<file path="src/rtl/miriscv_lsu_mc.sv">
// Multi-cycle load/store unit: splits misaligned accesses into two word-aligned bus beats.
// Latency accept+3 cycles when aligned; the core is stalled via lsu_busy_o until the bus grants and acks.
module miriscv_lsu_mc #(
    parameter int ADDR_W      = 32,
    parameter int MISALIGN_EN = 1
) (
    input  logic              clk,
    input  logic              reset,
    input  logic [ADDR_W-1:0] lsu_addr_i,
    input  logic              lsu_we_i,
    input  logic [2:0]        lsu_size_i,
    input  logic [31:0]       lsu_data_i,
    input  logic              lsu_req_i,
    output logic              lsu_busy_o,
    output logic [31:0]       lsu_data_o,
    output logic              lsu_err_o,
    output logic              mem_req_mo,
    output logic              mem_we_mo,
    output logic [3:0]        mem_mask_mo,
    output logic [ADDR_W-1:0] mem_addr_mo,
    output logic [31:0]       mem_data_mo,
    input  logic              mem_gnt_mi,
    input  logic              mem_rvalid_mi,
    input  logic [31:0]       mem_data_mi
);

    typedef enum logic [2:0] {
        IDLE  = 3'd0,
        REQ1  = 3'd1,
        WAIT1 = 3'd2,
        REQ2  = 3'd3,
        WAIT2 = 3'd4,
        DONE  = 3'd5
    } state_e;

    state_e            state_q, state_d;
    logic [ADDR_W-1:0] addr_q, addr_d;
    logic              we_q, we_d;
    logic [2:0]        size_q, size_d;
    logic [31:0]       wdata_q, wdata_d;
    logic              rej_q, rej_d;
    logic [31:0]       rdata1_q, rdata1_d;
    logic [31:0]       ldata_q, ldata_d;

    logic              in_legal;
    logic              in_misaligned;
    logic              in_reject;
    logic [1:0]        off;
    logic [3:0]        size_mask;
    logic [7:0]        en8;
    logic [31:0]       wrep;
    logic [63:0]       wdat64;
    logic              need2;
    logic [ADDR_W-1:0] addr_lo;
    logic [ADDR_W-1:0] addr_hi;
    logic [63:0]       rd64;
    logic [31:0]       rshift;
    logic [31:0]       rext;

    always_comb begin
        in_legal      = (lsu_size_i == 3'd0) || (lsu_size_i == 3'd1) || (lsu_size_i == 3'd2) ||
                        (lsu_size_i == 3'd4) || (lsu_size_i == 3'd5);
        in_misaligned = ((lsu_size_i[1:0] == 2'd1) && (lsu_addr_i[1:0] == 2'd3)) ||
                        ((lsu_size_i[1:0] == 2'd2) && (lsu_addr_i[1:0] != 2'd0));
        in_reject     = !in_legal || (in_misaligned && (MISALIGN_EN == 0));
    end

    // Byte lanes and store data are laid out over a 64-bit window spanning both words.
    always_comb begin
        off = addr_q[1:0];
        case (size_q[1:0])
            2'd0:    size_mask = 4'h1;
            2'd1:    size_mask = 4'h3;
            default: size_mask = 4'hF;
        endcase
        case (size_q[1:0])
            2'd0:    wrep = {4{wdata_q[7:0]}};
            2'd1:    wrep = {2{wdata_q[15:0]}};
            default: wrep = wdata_q;
        endcase
        en8     = {4'h0, size_mask} << off;
        wdat64  = {32'h0, wrep} << {off, 3'b000};
        need2   = |en8[7:4];
        addr_lo = {addr_q[ADDR_W-1:2], 2'b00};
        addr_hi = addr_lo + ADDR_W'(4);
    end

    always_comb begin
        rd64   = (state_q == WAIT2) ? {mem_data_mi, rdata1_q} : {32'h0, mem_data_mi};
        rshift = 32'(rd64 >> {off, 3'b000});
        case (size_q)
            3'd0:    rext = {{24{rshift[7]}}, rshift[7:0]};
            3'd1:    rext = {{16{rshift[15]}}, rshift[15:0]};
            3'd4:    rext = {24'h0, rshift[7:0]};
            3'd5:    rext = {16'h0, rshift[15:0]};
            default: rext = rshift;
        endcase
    end

    always_comb begin
        state_d     = state_q;
        addr_d      = addr_q;
        we_d        = we_q;
        size_d      = size_q;
        wdata_d     = wdata_q;
        rej_d       = rej_q;
        rdata1_d    = rdata1_q;
        ldata_d     = ldata_q;
        lsu_busy_o  = 1'b0;
        mem_req_mo  = 1'b0;
        mem_we_mo   = 1'b0;
        mem_mask_mo = 4'h0;
        mem_addr_mo = '0;
        mem_data_mo = 32'h0;
        case (state_q)
            IDLE: begin
                lsu_busy_o = lsu_req_i;
                if (lsu_req_i) begin
                    addr_d  = lsu_addr_i;
                    we_d    = lsu_we_i;
                    size_d  = lsu_size_i;
                    wdata_d = lsu_data_i;
                    rej_d   = in_reject;
                    state_d = in_reject ? DONE : REQ1;
                end
            end
            REQ1: begin
                lsu_busy_o  = 1'b1;
                mem_req_mo  = 1'b1;
                mem_we_mo   = we_q;
                mem_mask_mo = en8[3:0];
                mem_addr_mo = addr_lo;
                mem_data_mo = we_q ? wdat64[31:0] : 32'h0;
                if (mem_gnt_mi) state_d = WAIT1;
            end
            WAIT1: begin
                lsu_busy_o = 1'b1;
                if (mem_rvalid_mi) begin
                    if (need2) begin
                        rdata1_d = mem_data_mi;
                        state_d  = REQ2;
                    end else begin
                        if (!we_q) ldata_d = rext;
                        state_d = DONE;
                    end
                end
            end
            REQ2: begin
                lsu_busy_o  = 1'b1;
                mem_req_mo  = 1'b1;
                mem_we_mo   = we_q;
                mem_mask_mo = en8[7:4];
                mem_addr_mo = addr_hi;
                mem_data_mo = we_q ? wdat64[63:32] : 32'h0;
                if (mem_gnt_mi) state_d = WAIT2;
            end
            WAIT2: begin
                lsu_busy_o = 1'b1;
                if (mem_rvalid_mi) begin
                    if (!we_q) ldata_d = rext;
                    state_d = DONE;
                end
            end
            DONE:    state_d = IDLE;
            default: state_d = IDLE;
        endcase
    end

    always_ff @(posedge clk or negedge reset) begin
        if (!reset) begin
            state_q  <= IDLE;
            addr_q   <= '0;
            we_q     <= 1'b0;
            size_q   <= 3'd0;
            wdata_q  <= 32'h0;
            rej_q    <= 1'b0;
            rdata1_q <= 32'h0;
            ldata_q  <= 32'h0;
        end else begin
            state_q  <= state_d;
            addr_q   <= addr_d;
            we_q     <= we_d;
            size_q   <= size_d;
            wdata_q  <= wdata_d;
            rej_q    <= rej_d;
            rdata1_q <= rdata1_d;
            ldata_q  <= ldata_d;
        end
    end

    assign lsu_data_o = ldata_q;
    assign lsu_err_o  = (state_q == DONE) && rej_q;

endmodule
</file>
<file path="config.mk">
export PLATFORM = asap7
export DESIGN_NAME = miriscv_lsu_mc
export DESIGN_NICKNAME = d
export VERILOG_FILES = /design/src/rtl/miriscv_lsu_mc.sv
export SDC_FILE = /design/constraint.sdc
export NUM_CORES = 1
export LEC_CHECK = 0
export BUFFER_PORTS_ARGS = -buffer_cell BUFx2_ASAP7_75t_R
export CORE_ASPECT_RATIO = 1.1
export CORE_MARGIN = 1
export CORE_UTILIZATION = 40
export CORNER = TC
export CTS_CLUSTER_SIZE = 14
export DETAILED_ROUTE_END_ITERATION = 16
export PLACE_DENSITY = 0.65
export REMOVE_ABC_BUFFERS = 1
export SYNTH_ARGS = -nofsm -noshare
export SYNTH_HDL_FRONTEND = slang
export SYNTH_SLANG_ARGS = --single-unit
</file>
<file path="constraint.sdc">
# times in ps, capacitances in fF
create_clock -name clk -period 540 [get_ports clk]
set_clock_uncertainty 20 [all_clocks]
set_input_delay 54 -clock clk [delete_from_list [all_inputs] [get_ports clk]]
set_output_delay 54 -clock clk [all_outputs]
set_load 1 [all_outputs]
</file>
# Word level (Yosys, flattened, before mapping)

Cells that the tools add are included.

Logic and storage cells: 74
Input bits: 105
Flip-flop bits (word level): 136
Output and inout port bits: 104

Muxes and demuxes: 25
Reductions and logical operators: 18
Eq/ne operators: 19
Shift-type cells: 3
Add/sub/neg operators: 1

Operators by type and width:

| kind                                                 | count |
|---|---|
| one-hot mux 32 bit (2 select lines)                  | 4 |
| two-way mux 32 bit                                   | 6 |
| one-hot mux 32 bit (4 select lines)                  | 1 |
| two-way mux 64 bit                                   | 1 |
| << shifter 32 x 5 -> 64 bit                          | 1 |
| >> shifter 64 x 5 -> 32 bit                          | 1 |
| adder 32 x 3 -> 32 bit (second input constant)       | 1 |
| two-way mux 3 bit                                    | 7 |
| equality test 3 bit (second input constant)          | 6 |
| one-hot mux 4 bit (2 select lines)                   | 2 |
| one-hot mux 3 bit (5 select lines)                   | 1 |
| inequality test 2 bit (second input constant)        | 6 |
| equality test 3 x 1 -> 1 bit (second input constant) | 3 |
| equality test 3 x 2 -> 1 bit (second input constant) | 3 |
| zero test 3 bit                                      | 3 |
| OR reduction 4 bit                                   | 2 |
| << shifter 4 x 2 -> 8 bit                            | 1 |
| AND reduction 5 bit                                  | 1 |
| logical OR 1 bit                                     | 4 |
| AND reduction 4 bit                                  | 1 |
| AND reduction 3 bit                                  | 1 |
| equality test 2 x 1 -> 1 bit (second input constant) | 1 |
| zero test 2 bit                                      | 1 |
| two-way mux 1 bit                                    | 2 |
| other kinds (6)                                      | 6 |

# Longest topological paths before layout

Gate-level depths: netlist of the first run.

Depth after elaboration: 8
Mapped depth: 9
Gate-level depth less buffers: 5

# Worst setup path after synthesis of the first run

Ideal clock, no wire load.

Path kind: reg-to-output
Start point: reg state_q[1]
End point: out mem_addr_mo[20]
Path slack: 144.8 ps
Cell stages (with the launch flop): 7
Path buffers: 1
Arrival time: 321.2 ps
Required time: 466.0 ps
Path through: DFFASRHQNx1 -> BUFx6f -> OR5x1 -> OR5x1 -> OR4x1 -> XOR2x2 -> AND2x4

Cells in the longest elaborated chain, start to end: 2

RTL lines:

| item                                                                         | RTL line | source |
|---|---|---|
| from (decl)                                                                  | 36       | `state_e state_q, state_d;` |
| from (signal assigned)                                                       | 180      | `state_q <= state_d;` |
| equality test 3 x 2 -> 1 bit or equality test 3 x 1 -> 1 bit (tied branches) | 115      | `case (state_q)` |
| one-hot mux 32 bit (2 select lines) (*)                                      | 115      |  |
| to (decl)                                                                    | 20       | `output logic [ADDR_W-1:0] mem_addr_mo,` |

Every way passes the cells marked *; elsewhere a longest branch is shown, timed or not.

# Worst setup path after layout of the first run

Start point: reg addr_q[0]
End point: out mem_data_mo[25]

Cells in the longest elaborated chain, start to end: 3

RTL lines:

| item                                         | RTL line | source |
|---|---|---|
| from (decl)                                  | 37       | `logic [ADDR_W-1:0] addr_q, addr_d;` |
| from (signal assigned)                       | 181      | `addr_q <= addr_d;` |
| << shifter 32 x 5 -> 64 bit (*)              | 82       | `wdat64 = {32'h0, wrep} << {off, 3'b000};` |
| two-way mux 32 bit, on equally long branches | 154, 133 |  |
| one-hot mux 32 bit (2 select lines) (*)      | 115      |  |
| to (decl)                                    | 21       | `output logic [31:0] mem_data_mo,` |

Marked as above.

==> metrics.md, run 1 <==
| Metric | Value |
|---|---|
| Tcrit/Tclk final | `0.981` |
| Startpoint Class | `flop` |
| Synth top area share | `0.355` |
| Final Hold Viols | `0` |
| Root Buffer | `BUFx4` |
| Crit-path slowest cell | `DFFASRHQNx1` |
| Initial DRC Count | `between 200 and 250` |
| Std cell rows | `73` |
| Synth cell types | `35` |
| Non-Filler Instances | `roughly 1900` |
| Synth warn | `1` |
| Core area | `about 360 um2` |
| Synthesized area | `~150 um2` |
| CP Buf/Inv Count | `3` |
| Placed cell count | `around 1500` |
| Total CTS buffers | `17` |
| Synth area leaders | `DFFASRHQNx1 (35%), AO21x1 (9.3%), NOR2x1 (6.1%), NAND2x1 (4.7%), OA211x2 (4.7%)` |
| Slowest stage delay, CP | `a little over 90 ps` |
| Area post-placement | `166 um2` |
| Synth Instances | `roughly 1100` |
| Initial Utilization | `0.406` |
| Hold Crit Class | `in -> reg` |
| Synth Register Bits | `136` |
| Mean post-synth cell area | `between 0.1 and 0.15 um2` |
| Proportion of layout cells with a drive suffix above 1 | `0.451` |
| M4 wire length | `approximately 480 um` |
| Drt drc | `0` |
| Dpl hpwl | `2610 um` |
| Worst skew pair latency | `between 80 and 90 ps` |
| Max Clock Freq | `around 1900 MHz` |
| Crit-path leading delay family | `buffers and inverters` |
| Number of I/O port buffers | `206` |
| Area grow syn2layout | `31.7%` |
| CTS clock-pin slew for the worst setup and hold paths | `between 15 and 20 ps` |
| Maximum number of pins on one net before global-route repair | `111` |
| Synth cell count leaders | `AO21x1 (155), DFFASRHQNx1 (136), INVx1 (106), NOR2x1 (102), BUFx2 (90)` |
| Ys flop type | `DFFASRHQNx1` |
| Crit-path cells | `INVx4 -> BUFx3 -> NAND2x1 -> OA211x2 -> OA21x2 -> BUFx2` |
| CP Class | `reg -> out` |
| Slew Viols, Final | `0` |
| WP data required | `466 ps` |
| DRT M2 WL | `approximately 1400 um` |
| RSZ-0062 raised after global routing | `no` |
| Gr usage total | `0.109` |
| Die height | `22.0 um` |
| Detail Route Antenna Nets | `0` |
| Initial DRT Pass Iterations | `4` |
| CTS tree | `done` |
| Final setup viols | `0` |
| Worst-path fanout max | `50` |
| Pwr Density | `between 10000 and 15000 nW/um2` |
| Post-synthesis sequential area ratio | `0.355` |
| Fillers | `about 2000` |
| Setup WS pre-CTS | `approximately 92 ps` |
| # H-tree levels | `4` |
| WL/cell | `about 2.2 um` |
| Die area | `around 440 um2` |
| Most frequent cell after synthesis | `AO21x1` |
| GRT Residual Overflow | `0` |
| Endpoint type of the worst setup path | `output port` |
| Static Leak | `~140 nW` |
| GP Congestion | `~0.56` |
| DR vias/cell | `between 7 and 8` |
| MaxCap Viol Count | `0` |
| Deepest clock path buffer count | `2` |
| Antenna cells | `0` |
| Fin crit period | `between 500 and 600 ps` |
| Status | `finished clean` |
| IO Pins | `approximately 210` |
| Clock sink total | `roughly 140` |
| Final worst slack | `10.2 ps` |
| WP data arrival | `roughly 460 ps` |
| Post-route cell area | `between 150 and 200 um2` |
| First-pass GRT wire length | `about 6200 um` |
| WL final | `between 4000 and 5000 um` |
| Max_slew headroom | `0.405` |
| Nets@finish | `between 1500 and 2000` |
| Via count | `13400` |
| Worst Max-Slew Pin Slew | `approximately 190 ps` |
| Die W | `a little over 20 um` |
| Peak VDD IR | `approximately 4.6 mV` |
| Vias in the first global route | `about 12000` |
| Synth area leader | `DFFASRHQNx1` |
| M3 Wirelength | `around 2000 um` |
| Post-synth ARST share | `1.00` |
## worst min-delay path: stages
cell    delay [ps]
BUFx2           15
BUFx2           19
BUFx2           18
AO21x1          19
## cell usage in the layout (no fill, tap or decap), drive strengths merged, types with 8 or more instances in the layout
cell / n
NAND2: 78
AO222: 8
BUF: 542
AOI21: 8
INV: 107
AND2: 52
NOR2: 102
OR2: 10
DFFASRHQN: 136
TIEHI: 136
OA21: 52
OR4: 25
OA211: 58
AND3: 51
AO21: 155
OA222: 8
OR5: 8
AO32: 28
OR3: 39
AND4: 30
OA31: 26
OAI21: 23
## state kept, by name, summed over array words and instances (netlist names)
register    cells
state_q         3
rej_q           1
size_q          3
we_q            1
lsu_data_o     32
wdata_q        32
addr_q         32
rdata1_q       32
## cell families (layout without fill, tap and decap cells)
logic type,count (synthesis),count (layout),synth area share
compound gates,387,387,0.305
xor+xnor,6,6,0.00662
buf+inv,208,649,0.0847
flops,136,136,0.355
other cells,2,138,0.000602
simple gates,398,398,0.248
## per-stage QoR
step	hold WS [ps]	power, mW	utilization	setup TNS, ps
finish	6.10	2.47	0.535	0
global route	0.0555	2.56	0.535	0
CTS	0.198	2.46	0.533	0
detailed placement	40.4	2.03	0.463	0
global placement	40.1	2.03	0.463	0
floorplan	12.8	1.78	-	-43898
## power breakdown
group / internal, mW / switching [mW]
sequential: 0.515 / 0.169
combinational: 0.768 / 0.720
clock: 0.186 / 0.113
total: 1.47 / 1.00
## layer usage
layer  part of all wire  GRT usage  vias up
M1                    -          -     5040
M2                 0.36      0.245     7232
M3                 0.49      0.221      961
M4                 0.12     0.0359      117
M5                0.033     0.0303        0
M6                    0          0        0
M7                    0          0        -
## final timing paths
path | slack [ps] | end | cells past startpoint | from
max in group asynchronous | 431 | size_q[0] | 4 | reset
setup / recovery | 10 | mem_data_mo[25] | 6 | addr_q[0]
hold reg to reg | 40 | lsu_data_o[12] | 1 | lsu_data_o[12]
hold / removal | 6 | rdata1_q[5] | 4 | mem_data_mi[5]
setup reg to reg | 74 | wdata_q[20] | 8 | state_q[1]
min in group asynchronous | 15 | rdata1_q[19] | 4 | reset
## cell type report
cell class | instances | area, um2 | area share
Clock buffer | 26 | 4.93 | 0.0257
Clock inverter | 1 | 0.0729 | 0.000381
Inverter | 106 | 4.71 | 0.0246
Multi-Input combinational cell | 791 | 81.5 | 0.426
Sequential cell | 136 | 51.6 | 0.269
Tap cell | 146 | 4.26 | 0.0222
Tie cell | 138 | 6.04 | 0.0315
Timing Repair Buffer | 516 | 38.4 | 0.201
## repair_timing
item,CTS,global route
pin swaps,0,1
hold buffers,275,5
resized for setup,2,2
endpoints found under the hold margin,130,7
setup buffers,0,4
endpoints found under the setup margin,9,22
Note: power is estimated with default switching activity, not from simulation.
==> run 2, diff against run 1 <==
PLACE_DENSITY = 0.69   (was 0.65)
==> run 2 against run 1 <==
Design area is 0.45% lower. Via count up 0.91%. Non-clock buffer count fell by 10. Clock power is 5% lower. Critical path depth unchanged. Sequential power is 1% lower. Clock-buffer cell count is 2 lower.
==> metrics.md, run 2 (synthesis gave the netlist of run 1 again) <==
| Metric | Value |
|---|---|
| Initial DRT Pass Iterations | `4 (unchanged)` |
| Antenna cells | `0 (unchanged)` |
| Dpl hpwl | `2590 um (-0.67%)` |
| Final setup viols | `0 (unchanged)` |
| Reg2Reg Depth | `8 (unchanged)` |
| Maximum number of pins on one net before global-route repair | `139 (+25%)` |
| Core area | `358 um2 (unchanged)` |
| Area post-placement | `166 um2 (about the same)` |
| Die W | `20.2 um (unchanged)` |
| Root Buffer | `BUFx4` |
| Crit path to | `mem_addr_mo[20]` |
| Pwr Density | `12800 nW/um2 (-0.44%)` |
| Initial Utilization | `0.406 (unchanged)` |
| Std cell rows | `73 (unchanged)` |
| Endpoint type of the worst setup path | `output port` |
| Proportion of layout cells with a drive suffix above 1 | `0.448 (-0.00284)` |
| Slew Viols, Final | `0 (unchanged)` |
| Static Leak | `139 nW (-0.70%)` |
| M4 wire length | `510 um (+5.4%)` |
| Total CTS buffers | `17 (unchanged)` |
| Post-route cell area | `191 um2 (-0.45%)` |
| M3 Wirelength | `1950 um (-0.31%)` |
| Max_slew headroom | `0.251 (-0.154)` |
| CP Launch Point | `addr_q[2]` |
| Worst skew pair latency | `86 ps (about the same)` |
| DR vias/cell | `7.27 (+1.3%)` |
| Nets@finish | `1801 (-0.55%)` |
| Clock sink total | `136 (unchanged)` |
| Final Hold Viols | `0 (unchanged)` |
| DRT M2 WL | `1400 um (-2.2%)` |
| # H-tree levels | `4 (unchanged)` |
| IO Pins | `209 (unchanged)` |
| WL final | `3980 um (-0.67%)` |
| GP Congestion | `0.562 (+0.55%)` |
| WP data required | `466 ps (about the same)` |
| First-pass GRT wire length | `6190 um (-0.79%)` |
| Most frequent cells in the layout | `BUFx2 (479), AO21x1 (155), DFFASRHQNx1 (136), TIEHIx1 (136), INVx1 (103)` |
| Peak VDD IR | `4.33 mV (-5.4%)` |
| Max Clock Freq | `1920 MHz (+1.5%)` |
| Via count | `13500 (+0.91%)` |
| Deepest clock path buffer count | `2 (unchanged)` |
| Number of I/O port buffers | `206 (unchanged)` |
| Most common cell after layout, fill and taps aside | `BUFx2` |
| Vias in the first global route | `12300 (-0.22%)` |
| GRT Residual Overflow | `0 (unchanged)` |
| CP Class | `reg -> out` |
| Area grow syn2layout | `31.1%` |
| Hold Crit Class | `in -> reg` |
| Setup WS pre-CTS | `90.1 ps (-1.90 ps)` |
| Initial DRC Count | `419 (+78%)` |
| RSZ-0062 raised after global routing | `no` |
| Drt drc | `0 (unchanged)` |
| Die area | `444 um2 (unchanged)` |
| Gr usage total | `0.107 (-0.00156)` |
| Worst-path fanout max | `11 (-78%)` |
| FF-to-FF Start | `state_q[1]` |
| Detail Route Antenna Nets | `0 (unchanged)` |
| CTS clock-pin slew for the worst setup and hold paths | `16 ps (about the same)` |
| Startpoint Class | `flop` |
| WL/cell | `2.15 um (-0.30%)` |
| Worst Max-Slew Pin Slew | `240 ps (+49.2 ps)` |
| Critical R2R Capture | `addr_q[14]` |
| Final worst slack | `18.3 ps (+8.07 ps)` |
| Reg2Reg Setup Slack | `73 ps (about the same)` |
| MaxCap Viol Count | `0 (unchanged)` |
| CTS tree | `done` |
| Die height | `22.0 um (unchanged)` |
| Tcrit/Tclk final | `0.966 (-0.0149)` |
| Status | `finished clean` |
| WP data arrival | `448 ps (-8 ps)` |
| Fin crit period | `522 ps (-8.07 ps)` |
==> run 2: changes by cell type in the layout (fill, tap and decap cells not counted), sizes merged <==
cell	previous run	this run
BUF	542	530
INV	107	112
==> run 2: routing by layer <==
layer / part of all wire / track usage
M7: 0 / 0
M6: 0 / 0
M5: 0.029 / 0.0278
M4: 0.13 / 0.0355
M3: 0.49 / 0.221
M2: 0.35 / 0.239
==> run 2: report_power, final <==
| part | internal (mW) | leakage (nW) | switching [mW] |
|---|---|---|---|
| Sequential | 0.515 | 24.5 | 0.161 |
| Clock | 0.162 | 6.68 | 0.123 |
| Combinational | 0.763 | 107 | 0.726 |
| Total | 1.44 | 139 | 1.01 |
==> run 2: worst min-delay path by stage <==
stage                              start        endpoint  slack [ps]  depth (start not counted)
after floorplan                    reset       addr_q[0]          13                          0
after global placement    lsu_data_o[12]  lsu_data_o[12]          40                          1
after detailed placement  lsu_data_o[12]  lsu_data_o[12]          41                          1
after CTS                  lsu_data_i[3]      wdata_q[3]         0.2                          4
after global routing      mem_data_mi[0]     rdata1_q[0]        0.01                          4
final                     mem_data_mi[0]     rdata1_q[0]           5                          4
==> run 2: critical path: stages, from the launching register on <==
cell,delay (ps)
DFFASRHQNx1,73
OR5x1,70
OR5x2,78
OR4x1,60
XOR2x2,43
AND2x4,18
BUFx2,18
==> run 2: area by class of cell <==
| cell class | instances | area [um2] |
|---|---|---|
| flip-flops and latches | 136 | 51.6 |
| clock inverters | 6 | 0.510 |
| well taps | 146 | 4.26 |
| inverters | 106 | 4.69 |
| clock buffers | 24 | 4.21 |
| repair buffers | 506 | 37.9 |
| tie cells | 138 | 6.04 |
| multi-input cells | 791 | 81.5 |
| fillers | 1915 | 167 |
==> run 2: stage by stage <==
| stage | setup TNS (ps) | cells | hold WS, ps | utilization | power, mW |
|---|---|---|---|---|---|
| floorplan | -43898 | 1171 | 12.8 | - | 1.78 |
| global placement | 0 | 1548 | 40.4 | 0.463 | 2.03 |
| detailed placement | 0 | 1548 | 41.0 | 0.463 | 2.03 |
| CTS | 0 | 1845 | 0.176 | 0.531 | 2.43 |
| global route | 0 | 1853 | 0.0134 | 0.533 | 2.54 |
| finish | 0 | 1853 | 4.76 | 0.533 | 2.45 |
==> run 2: what timing repair did <==
action | 4_1_cts | 5_1_grt
setup buffers | 0 | 5
pin swaps | 0 | 2
endpoints found under the hold margin | 153 | 3
gates cloned | 0 | 0
gates resized for setup | 1 | 1
hold buffers | 267 | 3
setup endpoints to repair | 1 | 9
